--- config.mk ---
export PLATFORM = asap7
export DESIGN_NAME = rock_controller
export DESIGN_NICKNAME = d
export VERILOG_FILES = /design/src/rtl/rock_pkg.sv /design/src/rtl/rock_dwell_timer.sv /design/src/rtl/rock_controller.sv
export SDC_FILE = /design/constraint.sdc
export NUM_CORES = 1
export LEC_CHECK = 0
export BUFFER_PORTS_ARGS = -buffer_cell BUFx4_ASAP7_75t_R
export CAP_MARGIN = 20
export CORE_MARGIN = 1.5
export CORE_UTILIZATION = 48
export CORNER = WC
export CTS_BUF_LIST = BUFx4_ASAP7_75t_R BUFx8_ASAP7_75t_R
export DETAILED_ROUTE_END_ITERATION = 10
export PLACE_DENSITY = 0.7
export SETUP_SLACK_MARGIN = 20.0
export SLEW_MARGIN = 20
export SYNTH_ARGS = -nofsm -noshare
export SYNTH_HDL_FRONTEND = slang
export SYNTH_HIERARCHICAL = 1
export SYNTH_MINIMUM_KEEP_SIZE = 0
export SYNTH_SLANG_ARGS = --single-unit
--- constraint.sdc ---
# times in ps, capacitances in fF
create_clock -name clk -period 750 [get_ports clk]
set_input_delay 112.5 -clock clk [delete_from_list [all_inputs] [get_ports clk]]
set_output_delay 112.5 -clock clk [all_outputs]
set_load 5 [all_outputs]
--- src/rtl/rock_pkg.sv ---
// Shared types and default parameter values for the rocking controller.
package rock_pkg;

   typedef enum logic [1:0] {
      ST_IDLE      = 2'd0,
      ST_ACTIVE    = 2'd1,
      ST_SATURATED = 2'd2,
      ST_FAULT     = 2'd3
   } rock_state_e;

   localparam int unsigned DEF_LVL_W        = 3;
   localparam int unsigned DEF_MAX_LVL      = 7;
   localparam int unsigned DEF_DWELL_TICKS  = 4;
   localparam int unsigned DEF_CALM_WINDOWS = 2;
   localparam int unsigned DEF_GIVEUP_EVALS = 3;

   function automatic int unsigned cnt_width(input int unsigned max_val);
      return (max_val < 2) ? 1 : $clog2(max_val + 1);
   endfunction

endpackage

--- src/rtl/rock_dwell_timer.sv ---
// Dwell-time limiter: counts slow ticks after each level change and holds
// the most recent evaluation that arrived while the dwell was still running.
module rock_dwell_timer
   import rock_pkg::*;
#(
   parameter int unsigned DWELL_TICKS = DEF_DWELL_TICKS
) (
   input  logic clk,
   input  logic rst_n,
   input  logic clr_i,
   input  logic load_i,
   input  logic tick_i,
   input  logic eval_valid_i,
   input  logic eval_calm_i,
   output logic dwell_zero_o,
   output logic apply_valid_o,
   output logic apply_calm_o
);

   localparam int unsigned     DW_W    = cnt_width(DWELL_TICKS);
   localparam logic [DW_W-1:0] DW_LOAD = DW_W'(DWELL_TICKS);

   logic [DW_W-1:0] dwell_q, dwell_d;
   logic            pend_valid_q, pend_valid_d;
   logic            pend_calm_q, pend_calm_d;

   assign dwell_zero_o  = (dwell_q == '0);
   // A fresh evaluation beats the buffered one when both are ready together.
   assign apply_valid_o = dwell_zero_o && !clr_i && (eval_valid_i || pend_valid_q);
   assign apply_calm_o  = eval_valid_i ? eval_calm_i : pend_calm_q;

   always_comb begin
      // NOTE: every combinational output gets a default first so no latch is inferred.
      dwell_d      = dwell_q;
      pend_valid_d = pend_valid_q;
      pend_calm_d  = pend_calm_q;
      if (clr_i) begin
         dwell_d      = '0;
         pend_valid_d = 1'b0;
         pend_calm_d  = 1'b0;
      end else begin
         if (load_i) begin
            dwell_d = DW_LOAD;
         end else if (tick_i && !dwell_zero_o) begin
            dwell_d = dwell_q - 1'b1;
         end
         if (!dwell_zero_o) begin
            if (eval_valid_i) begin
               pend_valid_d = 1'b1;
               pend_calm_d  = eval_calm_i;
            end
         end else begin
            pend_valid_d = 1'b0;
         end
      end
   end

   // NOTE: sequential state is updated with non-blocking assignments only.
   always_ff @(posedge clk) begin
      if (!rst_n) begin
         dwell_q      <= '0;
         pend_valid_q <= 1'b0;
         pend_calm_q  <= 1'b0;
      end else begin
         dwell_q      <= dwell_d;
         pend_valid_q <= pend_valid_d;
         pend_calm_q  <= pend_calm_d;
      end
   end

endmodule

--- src/rtl/rock_controller.sv ---
// Rocking controller: steps amplitude/frequency levels from stress evaluations.
// Define ROCK_GIVEUP_FAULT_EN to enable the give-up / external-error FAULT state.
module rock_controller
   import rock_pkg::*;
#(
   parameter int unsigned LVL_W        = DEF_LVL_W,
   parameter int unsigned MAX_LVL      = DEF_MAX_LVL,
   parameter int unsigned DWELL_TICKS  = DEF_DWELL_TICKS,
   parameter int unsigned CALM_WINDOWS = DEF_CALM_WINDOWS,
   parameter int unsigned GIVEUP_EVALS = DEF_GIVEUP_EVALS
) (
   input  logic             clk,
   input  logic             extReset,
   input  logic             tick,
   input  logic             evalValid,
   input  logic             stressLaag,
   input  logic             errIn,
   input  logic             clrFault,
   output logic [LVL_W-1:0] amp,
   output logic [LVL_W-1:0] freq,
   output logic             busy,
   output logic             error,
   output logic [1:0]       state
);

   localparam logic [LVL_W-1:0]  LVL_MAX   = LVL_W'(MAX_LVL);
   localparam logic [LVL_W-1:0]  LVL_ONE   = LVL_W'(1);
   localparam int unsigned       CALM_W    = cnt_width(CALM_WINDOWS);
   localparam logic [CALM_W-1:0] CALM_LAST = CALM_W'(CALM_WINDOWS - 1);

   rock_state_e      state_q, state_d;
   logic [LVL_W-1:0] amp_q, amp_d, freq_q, freq_d;
   logic [CALM_W-1:0] calm_q, calm_d;
   logic             busy_q, busy_d;
   logic             load_dwell, apply_valid, apply_calm, dwell_zero;

`ifdef ROCK_GIVEUP_FAULT_EN
   localparam int unsigned       GIVE_W    = cnt_width(GIVEUP_EVALS);
   localparam logic [GIVE_W-1:0] GIVE_LAST = GIVE_W'(GIVEUP_EVALS - 1);
   logic [GIVE_W-1:0] give_q, give_d;
   logic              error_q, error_d;
`else
   logic unused_fault_inputs;
   assign unused_fault_inputs = ^{errIn, clrFault, dwell_zero};
`endif

   rock_dwell_timer #(.DWELL_TICKS(DWELL_TICKS)) u_dwell (
      .clk          (clk),
      .rst_n        (extReset),
      .clr_i        (state_q == ST_FAULT),
      .load_i       (load_dwell),
      .tick_i       (tick),
      .eval_valid_i (evalValid),
      .eval_calm_i  (stressLaag),
      .dwell_zero_o (dwell_zero),
      .apply_valid_o(apply_valid),
      .apply_calm_o (apply_calm)
   );

   always_comb begin
      state_d    = state_q;
      amp_d      = amp_q;
      freq_d     = freq_q;
      calm_d     = calm_q;
      load_dwell = 1'b0;
`ifdef ROCK_GIVEUP_FAULT_EN
      give_d     = give_q;
      if (errIn) begin
         state_d = ST_FAULT;
         amp_d   = '0;
         freq_d  = '0;
         calm_d  = '0;
         give_d  = '0;
      end else if (state_q == ST_FAULT) begin
         amp_d  = '0;
         freq_d = '0;
         if (clrFault) begin
            state_d = ST_IDLE;
            calm_d  = '0;
            give_d  = '0;
         end
      end else
`endif
      if (apply_valid && !apply_calm) begin
         calm_d = '0;
         case (state_q)
            ST_IDLE: begin
               freq_d     = LVL_ONE;
               state_d    = ST_ACTIVE;
               load_dwell = 1'b1;
            end
            ST_ACTIVE: begin
               load_dwell = 1'b1;
               if (freq_q != LVL_MAX) freq_d = freq_q + LVL_ONE;
               else                   amp_d  = amp_q + LVL_ONE;
               if (freq_d == LVL_MAX && amp_d == LVL_MAX) begin
                  state_d = ST_SATURATED;
`ifdef ROCK_GIVEUP_FAULT_EN
                  give_d  = '0;
`endif
               end
            end
            ST_SATURATED: begin
`ifdef ROCK_GIVEUP_FAULT_EN
               if (give_q == GIVE_LAST) begin
                  state_d = ST_FAULT;
                  amp_d   = '0;
                  freq_d  = '0;
                  give_d  = '0;
               end else begin
                  give_d = give_q + 1'b1;
               end
`endif
            end
            default: ;
         endcase
      end else if (apply_valid && state_q != ST_IDLE) begin
         if (calm_q != CALM_LAST) begin
            calm_d = calm_q + 1'b1;
         end else begin
            calm_d     = '0;
            load_dwell = 1'b1;
            if (amp_q != '0)       amp_d  = amp_q - LVL_ONE;
            else if (freq_q != '0) freq_d = freq_q - LVL_ONE;
            state_d = (amp_d == '0 && freq_d == '0) ? ST_IDLE : ST_ACTIVE;
`ifdef ROCK_GIVEUP_FAULT_EN
            give_d  = '0;
`endif
         end
      end
      busy_d = (state_d != ST_IDLE);
`ifdef ROCK_GIVEUP_FAULT_EN
      error_d = (state_d == ST_FAULT);
`endif
   end

   always_ff @(posedge clk) begin
      if (!extReset) begin
         state_q <= ST_IDLE;
         amp_q   <= '0;
         freq_q  <= '0;
         calm_q  <= '0;
         busy_q  <= 1'b0;
`ifdef ROCK_GIVEUP_FAULT_EN
         give_q  <= '0;
         error_q <= 1'b0;
`endif
      end else begin
         state_q <= state_d;
         amp_q   <= amp_d;
         freq_q  <= freq_d;
         calm_q  <= calm_d;
         busy_q  <= busy_d;
`ifdef ROCK_GIVEUP_FAULT_EN
         give_q  <= give_d;
         error_q <= error_d;
`endif
      end
   end

   assign amp   = amp_q;
   assign freq  = freq_q;
   assign busy  = busy_q;
   assign state = state_q;
`ifdef ROCK_GIVEUP_FAULT_EN
   assign error = error_q;
`else
   assign error = 1'b0;
`endif

endmodule

==> results of run 1 <==
## cells in the mapped netlist
library cell,instances
AND2x2,5
AO22x1,1
TIELOx1,1
AO32x1,1
BUFx6f,6
OAI22x1,2
OA21x2,13
OA211x2,4
OAI21x1,3
AND3x1,10
NAND2x1,9
INVx2,1
AO21x1,5
AND4x1,3
OR5x1,2
OA22x2,2
BUFx3,1
AOI21x1,4
OR4x1,5
INVx1,19
OR2x2,2
BUFx2,8
XNOR2x2,2
AOI211x1,1
DFFHQNx1,16
NOR2x1,7
XOR2x2,1
OR3x1,8
## cell families after synthesis
kind of cell	after synthesis	share of synthesized area
compound gates	36	0.248
xor+xnor	3	0.0295
buf+inv	35	0.149
flops	16	0.286
other cells	1	0.00268
simple gates	51	0.284
## registers in the layout, indices dropped and copies added (netlist names)
signal / flops
amp: 3
busy: 1
calm_q: 2
freq: 3
state: 2
u_dwell/dwell_q: 3
u_dwell/pend_calm_q: 1
u_dwell/pend_valid_q: 1
## worst max path at each step
stage | cells after the start | startpoint | to
floorplan | 9 | u_dwell/dwell_q[0] | state[0]
global placement | 9 | evalValid | freq[1]
detailed placement | 9 | evalValid | freq[1]
CTS | 8 | state[1] | freq[1]
global route | 8 | state[1] | freq[1]
finish | 8 | state[1] | freq[1]
## power groups by stage
| stage | Combinational (mW) | Clock [mW] | Sequential (mW) |
|---|---|---|---|
| 5_1_grt | 0.0172 | 0.0167 | 0.0241 |
| 6_report | 0.0165 | 0.0157 | 0.0240 |
| 3_5_place_dp | 0.0164 | 0 | 0.0247 |
| 4_1_cts | 0.0165 | 0.0161 | 0.0240 |
| 3_3_place_gp | 0.0163 | 0 | 0.0247 |
| 2_1_floorplan | 0.0167 | 0 | 0.0238 |
## area by class of cell
class,count,share of cell area
multi-input combinational,90,0.515
tap,42,0.0688
timing repair buffer,13,0.0745
sequential,16,0.262
clock buffer,4,0.0270
inverter,20,0.0500
tie,1,0.00246
## metal layers
metal / vias up / GRT usage / part of all wire
M1: 480 / - / -
M5: 0 / 0.0190 / 0.031
M3: 73 / 0.0873 / 0.47
M6: 0 / 0 / 0
M4: 12 / 0.0174 / 0.087
M2: 593 / 0.110 / 0.40
M7: - / 0 / 0
## stage by stage
step | cells | hold WS, ps | total power, mW
global placement | 182 | 90.9 | 0.0409
detailed placement | 182 | 91.8 | 0.0411
floorplan | 142 | 87.7 | 0.0405
finish | 186 | 91.8 | 0.0561
global route | 186 | 90.9 | 0.0580
CTS | 186 | 90.9 | 0.0565
## worst max-delay path, delay by kind of cell (launching register included)
kind | cells | cell delay, ps
flip-flops | 1 | 118
AND/OR/NAND/NOR | 3 | 205
buffers and inverters | 2 | 81
AO/OA/AOI/OAI | 3 | 112
## cells in the final DEF (no fill, tap or decap)
cell,n
BUFx8,1
XOR2x2,1
OA22x2,2
OAI21x1,3
AOI21x1,4
OR3x1,8
OR2x2,2
TIELOx1,1
AND2x2,5
OR5x1,2
OR4x1,5
INVx1,19
XNOR2x2,2
OAI22x1,2
AO22x1,1
AND4x1,3
OA21x2,13
AO32x1,1
OA211x2,4
NOR2x1,7
AO21x1,5
AND3x1,10
NAND2x1,9
AOI211x1,1
INVx2,1
DFFHQNx1,16
BUFx4,16
==> metrics, run 1 <==
status=finished, final reports clean; Startpoint Class=flip-flop; clock tree from TritonCTS=done; Reg clk slew, reported paths=slightly above 30 ps; Max Buffers Root-to-Sink=2; total core area=~33 µm²; hold path start=extReset; Die Ht=around 8.8 µm; switch share=0.304; r2r endpoint=freq[1]; Routed wire per std cell=between 1.5 and 2 µm; multi-input logic area=between 9 and 10 µm²; sequential area share after synthesis=0.286; Area growth, synth to finish=9.12%; Max H-tree Level=1; syn_nets=around 150; most frequent CP cell=INVx1; nets=roughly 150; PD cells=3150 nW/µm²; Sw Pwr=~17 µW; Resize count post-CTS=0; M4 routed WL=25 µm; Final ANT Viol Nets=0; largest net degree at the start of global routing=14; combinational fraction of design power=0.293; Area contributors post-synth=DFFHQNx1 (29%), OA21x2 (8.1%), AND3x1 (5.4%); Yosys warnings=33; post-layout util=0.543; global route overflow=0; final count of negative-setup-slack endpoints=0; Max Cap Viol=0; final setup TNS=0 ps; hold depth=2; Crit path largest cell delay=between 100 and 150 ps; Post-Route Skew=~3.4 ps; CTS buffer count=3; share of cells above drive strength 1=0.326; clock share of power=0.279; Synth area leader=DFFHQNx1; GRT Total Usage=0.0477; RSZ-0062 raised after global routing=false; flop-to-flop setup slack=215 ps; hold path endpoint=calm_q[0]; ANT cells=0; first-pass GRT wire length=approximately 480 µm; Setup WS post-layout=approximately 210 ps; Fin. Hold Viols=0; vias per cell=~6.2; CTS sink count=16; Placed Instance Area=between 15 and 20 µm²; M3 Routed Length=approximately 140 µm; Die Area=roughly 80 µm²; final WL=287 µm; CP Class=reg -> reg; Leak Pwr=roughly 230 nW; Cell Area, Synth=between 15 and 20 µm²; cts hold-fix bufs=0; Worst EP arrival=591 ps; Max Slew Vio Count=0; area share of the largest cell type after synthesis=0.286; Final Cycle Share=0.714; die width=roughly 9 µm; initial drt markers=23; worst-skew pair later-pin latency=between 70 and 80 ps; vias in the first global route=between 1,000 and 1,500; postcts setup bufs=0; wl on M2=116 µm; Setup Slack @ Placement=205 ps; routed via count=1,158; sequential power share=0.427; drt pass-1 iters=2; DRC=0; RePlAce Congestion=about 0.48; R2R Path Start=state[1]; CP max FO=7; num rows=21; Slew HR=0.473; Slew @ Worst Pin=~170 ps; Post-Synthesis Cells=about 140; number of buffers added on ports=13; CTS root buf=BUFx4; Internal=38.8 µW; Final HPWL DP=approximately 220 µm; Design Area, Final=~18 µm²; worst vdd ir=roughly 1.6 mV; minimum clock period=about 540 ps; top-level port count=17; Worst Setup End Kind=flip-flop; register area=roughly 4.7 µm²; Cell Chain, Critical Path=NOR2x1 -> INVx1 -> AND3x1 -> INVx1 -> OR4x1 -> OA22x2 -> OAI21x1 -> OA21x2; Worst Path Required=805 ps; fill count=a little under 200; Reg2Reg Depth=8; Seq cells post-synth=16; Starting Density=0.498; Worst path slowest cell=DFFHQNx1; fmax=1870 MHz; Min-Delay Path Class=in -> reg; Synth cell types=28; syn avg cell area=around 0.11 µm²
(Power assumes the default switching activity.)
==> inputs of run 2 (changes only) <==
==> constraint.sdc (replaced) <==
# times in ps, capacitances in fF
create_clock -name clk -period 510 [get_ports clk]
set_input_delay 76.5 -clock clk [delete_from_list [all_inputs] [get_ports clk]]
set_output_delay 76.5 -clock clk [all_outputs]
set_load 5 [all_outputs]
==> metrics, run 2 (synthesis gave the netlist of run 1 again) <==
PD cells=4250 nW/µm² (was 3150 nW/µm²); Area growth, synth to finish=12.5% (was 9.12%); Setup Slack @ Placement=44.5 ps (was 205 ps); die width=8.83 µm (unchanged); Slew HR=0.627 (was 0.473); Max H-tree Level=1 (unchanged); largest net degree at the start of global routing=14 (unchanged); number of non-filler instances in the completed layout=193 (was 186); drt pass-1 iters=2 (unchanged); Design Area, Final=18.4 µm² (was 17.8 µm²); Setup WS post-layout=41.4 ps (was 215 ps); Final ANT Viol Nets=0 (unchanged); CP max FO=7 (unchanged); postcts setup bufs=0 (unchanged); wl on M2=104 µm (was 116 µm); Startpoint Class=flip-flop (unchanged); Slew @ Worst Pin=119 ps (was 169 ps); RePlAce Congestion=0.491 (was 0.479); routed via count=1,217 (was 1,158); first-pass GRT wire length=483 µm (was 477 µm); Die Area=78.0 µm² (unchanged); GRT Total Usage=0.0468 (was 0.0477); DRC=0 (unchanged); Fin. Hold Viols=0 (unchanged); vias in the first global route=1,165 (was 1,077); final setup TNS=0 ps (unchanged); ANT cells=0 (unchanged); CTS root buf=BUFx4 (unchanged); Placed Instance Area=18.1 µm² (was 17.3 µm²); CP Class=reg -> reg (unchanged); Max Cap Viol=0 (unchanged); number of buffers added on ports=13 (unchanged); Max Used Layer=M5 (unchanged); Starting Density=0.498 (unchanged); R2R Path Start=u_dwell/dwell_q[2] (was state[1]); final count of negative-setup-slack endpoints=0 (unchanged); nets=160 (was 152); worst vdd ir=2.32 mV (was 1.62 mV); M4 routed WL=23 µm (was 25 µm); Routed wire per std cell=1.46 µm (was 1.54 µm); CTS buffer count=3 (unchanged); Resize count post-CTS=0 (unchanged); share of cells above drive strength 1=0.371 (was 0.326); clock tree from TritonCTS=done (unchanged); Worst EP arrival=536 ps (was 591 ps); final WL=282 µm (was 287 µm); most common cell after layout, fill and taps aside=INVx1 (unchanged); cts hold-fix bufs=0 (unchanged); Max Slew Vio Count=0 (unchanged); num rows=21 (unchanged); total core area=32.8 µm² (unchanged); global route overflow=0 (unchanged); Post-Route Skew=3.12 ps (was 3.40 ps); vias per cell=6.31 (was 6.23); fmax=2130 MHz (was 1870 MHz); Max Buffers Root-to-Sink=2 (unchanged); multi-input logic area=9.29 µm² (was 9.17 µm²); Worst Path Required=577 ps (was 805 ps); fill count=193 (was 196); initial drt markers=19 (was 23); minimum clock period=469 ps (was 535 ps); M3 Routed Length=146 µm (was 135 µm); RSZ-0062 raised after global routing=false (unchanged); Leak Pwr=244 nW (was 234 nW); Die Ht=8.83 µm (unchanged); register area=4.67 µm² (unchanged); CTS sink count=16 (unchanged); launch point of the critical path=u_dwell/dwell_q[2] (was state[1]); Final HPWL DP=220 µm (about the same); worst-skew pair later-pin latency=71 ps (was 72 ps); Reg clk slew, reported paths=28 ps (was 31 ps); status=finished, final reports clean (unchanged); Min-Delay Path Class=in -> reg (unchanged); placed cell count=190 (was 182); Final Cycle Share=0.919 (was 0.714); top-level port count=17 (unchanged); hold path start=extReset (unchanged); Worst Setup End Kind=flip-flop (unchanged); most frequent cells in the layout=INVx1 (18), DFFHQNx1 (16), BUFx4 (16) (was INVx1 (19), DFFHQNx1 (16), BUFx4 (16))
## run 2: cell types whose count changed in the layout (fill, tap and decap cells not counted), sizes merged
cell  change
BUF       +7
## run 2: final cells by class
cell class | instances | area share
multi-input cells | 90 | 0.506
flip-flops and latches | 16 | 0.254
repair buffers | 21 | 0.104
well taps | 42 | 0.0667
inverters | 20 | 0.0500
clock buffers | 3 | 0.0167
tie cells | 1 | 0.00238
## run 2: path summary, 6_finish.rpt
path / depth (start not counted) / endpoint / slack (ps)
worst min-delay path: 2 / calm_q[0] / 57
worst min register to register: 2 / u_dwell/pend_valid_q / 96
worst max-delay path: 7 / state[0] / 41
worst max register to register: 7 / state[0] / 41
## run 2: per-stage QoR
| stage | power [mW] | util | hold slack [ps] |
|---|---|---|---|
| floorplan | 0.0602 | - | 90.1 |
| global placement | 0.0619 | 0.551 | 94.2 |
| detailed placement | 0.0622 | 0.551 | 95.8 |
| CTS | 0.0783 | 0.560 | 57.7 |
| global route | 0.0805 | 0.560 | 57.4 |
| finish | 0.0780 | 0.560 | 56.8 |
## run 2: metal layers
| metal | GRT usage | up-vias |
|---|---|---|
| M2 | 0.0962 | 634 |
| M4 | 0.0169 | 14 |
| M6 | 0 | 0 |
| M1 | - | 495 |
| M5 | 0.0152 | 0 |
| M7 | 0 | - |
| M3 | 0.0981 | 74 |
## run 2: where the power goes
group          switching [mW]  internal (mW)
registers             0.00125         0.0324
logic                  0.0146         0.0126
clock network         0.00859        0.00831
total                  0.0245         0.0533
## run 2: worst max-delay path, cell delays in order (launching register included)
cell and delay, ps:
DFFHQNx1 92, AND3x1 67, AND3x4 61, INVx3 23, OR2x2 46, OR5x1 76
OA22x2 44, OA211x2 54
==> inputs of run 3 (changes only) <==
--- a/config.mk
+++ b/config.mk
@@ -5,13 +5,14 @@
 export SDC_FILE = /design/constraint.sdc
 export NUM_CORES = 1
 export LEC_CHECK = 0
-export BUFFER_PORTS_ARGS = -buffer_cell BUFx4_ASAP7_75t_R
+export BUFFER_PORTS_ARGS = -buffer_cell BUFx2_ASAP7_75t_R
 export CAP_MARGIN = 20
 export CORE_MARGIN = 1.5
 export CORE_UTILIZATION = 48
 export CORNER = WC
 export CTS_BUF_LIST = BUFx4_ASAP7_75t_R BUFx8_ASAP7_75t_R
 export DETAILED_ROUTE_END_ITERATION = 10
+export GPL_ROUTABILITY_DRIVEN = 0
 export PLACE_DENSITY = 0.7
 export SETUP_SLACK_MARGIN = 20.0
 export SLEW_MARGIN = 20
==> metrics, run 3 (synthesis gave the netlist of run 1 again) <==
most common cell after layout, fill and taps aside=BUFx2 (was INVx1); R2R Path Start=u_dwell/dwell_q[1] (was u_dwell/dwell_q[2]); Power Total=83.5 µW (was 78.0 µW); launch point of the critical path=u_dwell/dwell_q[1] (was u_dwell/dwell_q[2]); global route overflow=0 (unchanged); Max Buffers Root-to-Sink=2 (unchanged); final count of negative-setup-slack endpoints=0 (unchanged); share of cells above drive strength 1=0.375 (was 0.371); Routed wire per std cell=1.44 µm (was 1.46 µm); total core area=32.8 µm² (unchanged); Die Area=78.0 µm² (unchanged); fill count=177 (was 193); Area growth, synth to finish=11.3% (was 12.5%); CP max FO=7 (unchanged); ANT cells=0 (unchanged); Max H-tree Level=1 (unchanged); clock tree from TritonCTS=done (unchanged); Worst path slowest cell=OR4x1 (was DFFHQNx1); Post-Route Skew=3.12 ps (about the same); Final HPWL DP=219 µm (was 220 µm); vias per cell=6.25 (was 6.31); clock share of power=0.278 (was 0.217); drt pass-1 iters=2 (unchanged); num rows=21 (unchanged); Placed Instance Area=17.7 µm² (was 18.1 µm²); status=finished, final reports clean (unchanged); final setup TNS=0 ps (unchanged); Reg2Reg Depth=7 (unchanged); Setup WS post-layout=41.3 ps (was 41.4 ps); Worst Setup End Kind=flip-flop (unchanged); Resize count post-CTS=0 (unchanged); worst vdd ir=2.87 mV (was 2.32 mV); postcts setup bufs=0 (unchanged); post-layout util=0.554 (was 0.560); number of non-filler instances in the completed layout=194 (was 193); nets=160 (unchanged); routed via count=1,213 (was 1,217); sequential power share=0.404 (was 0.432); initial drt markers=17 (was 19); minimum clock period=469 ps (about the same); Slew @ Worst Pin=125 ps (was 119 ps); first-pass GRT wire length=466 µm (was 483 µm); Max Slew Vio Count=0 (unchanged); Worst Setup EP=freq[1] (was state[0]); fmax=2130 MHz (about the same); Sw Pwr=25.6 µW (was 24.5 µW); cts hold-fix bufs=0 (unchanged); switch share=0.307 (was 0.313); Leak Pwr=229 nW (was 244 nW); Final Cycle Share=0.919 (about the same); Internal=57.6 µW (was 53.3 µW); Die Ht=8.83 µm (unchanged); worst hold slack=53.7 ps (was 56.8 ps); vias in the first global route=1,099 (was 1,165); Worst EP arrival=524 ps (was 536 ps); RSZ-0062 raised after global routing=false (unchanged); CTS sink count=16 (unchanged); top-level port count=17 (unchanged); GRT Total Usage=0.0455 (was 0.0468); Fin. Hold Viols=0 (unchanged); Cell Chain, Critical Path=AND3x1 -> AND3x4 -> INVx3 -> OR4x1 -> OA22x2 -> OAI21x1 -> OA21x2 (was AND3x1 -> AND3x4 -> INVx3 -> OR2x2 -> OR5x1 -> OA22x2 -> OA211x2); final WL=280 µm (was 282 µm); Final ANT Viol Nets=0 (unchanged); PD cells=4600 nW/µm² (was 4250 nW/µm²); combinational fraction of design power=0.319 (was 0.351); CTS buffer count=3 (unchanged); CP Class=reg -> reg (unchanged); DRC=0 (unchanged); Max Cap Viol=0 (unchanged); placed cell count=190 (unchanged); CTS root buf=BUFx4 (unchanged); Reg clk slew, reported paths=31 ps (was 28 ps); Worst Path Required=566 ps (was 577 ps); r2r endpoint=freq[1] (was state[0]); Starting Density=0.498 (unchanged); Startpoint Class=flip-flop (unchanged); worst-skew pair later-pin latency=73 ps (was 71 ps); Crit path largest cell delay=94 ps (was 92 ps); Setup Slack @ Placement=44.3 ps (was 44.5 ps); most frequent cells in the layout=BUFx2 (21), INVx1 (18), DFFHQNx1 (16) (was INVx1 (18), DFFHQNx1 (16), BUFx4 (16)); Design Area, Final=18.2 µm² (was 18.4 µm²); Slew HR=0.611 (was 0.627); largest net degree at the start of global routing=14 (unchanged); Min-Delay Path Class=in -> reg (unchanged); flop-to-flop setup slack=41 ps (about the same); die width=8.83 µm (unchanged); number of buffers added on ports=13 (unchanged)
[run 3: worst min path at each step]
stage | startpoint | endpoint | cells past startpoint
final | extReset | calm_q[0] | 2
after detailed placement | u_dwell/pend_valid_q | u_dwell/pend_valid_q | 2
after global placement | u_dwell/pend_valid_q | u_dwell/pend_valid_q | 2
after global routing | extReset | calm_q[0] | 2
after floorplan | u_dwell/pend_valid_q | u_dwell/pend_valid_q | 2
after CTS | extReset | calm_q[0] | 2
[run 3: power groups by stage]
stage / Sequential, mW / Clock (mW) / Combinational, mW
after global routing: 0.0338 / 0.0244 / 0.0279
after floorplan: 0.0350 / 0 / 0.0251
final: 0.0337 / 0.0232 / 0.0266
after global placement: 0.0348 / 0 / 0.0263
after detailed placement: 0.0348 / 0 / 0.0266
after CTS: 0.0337 / 0.0235 / 0.0267
[run 3: layout make-up]
cell class / instances / area [µm²] / share of cell area
well taps: 42 / 1.22 / 0.0675
inverters: 20 / 0.919 / 0.0506
clock buffers: 4 / 0.481 / 0.0265
repair buffers: 21 / 1.53 / 0.0843
flip-flops and latches: 16 / 4.67 / 0.257
multi-input cells: 90 / 9.29 / 0.512
tie cells: 1 / 0.0437 / 0.00241
[run 3: worst max-delay path: cells and delay by family (launching register included)]
family	cells	cell delay (ps)
buffers and inverters	1	24
flip-flops	1	93
AO/OA/AOI/OAI	3	108
AND/OR/NAND/NOR	3	224
[run 3: metal layers]
metal,global-route usage,vias to the layer above,wire length [µm]
M6,0,0,0
M7,0,-,0
M5,0.0152,0,8
M4,0.0153,13,21
M1,-,496,-
M2,0.0941,650,108
M3,0.0953,54,142
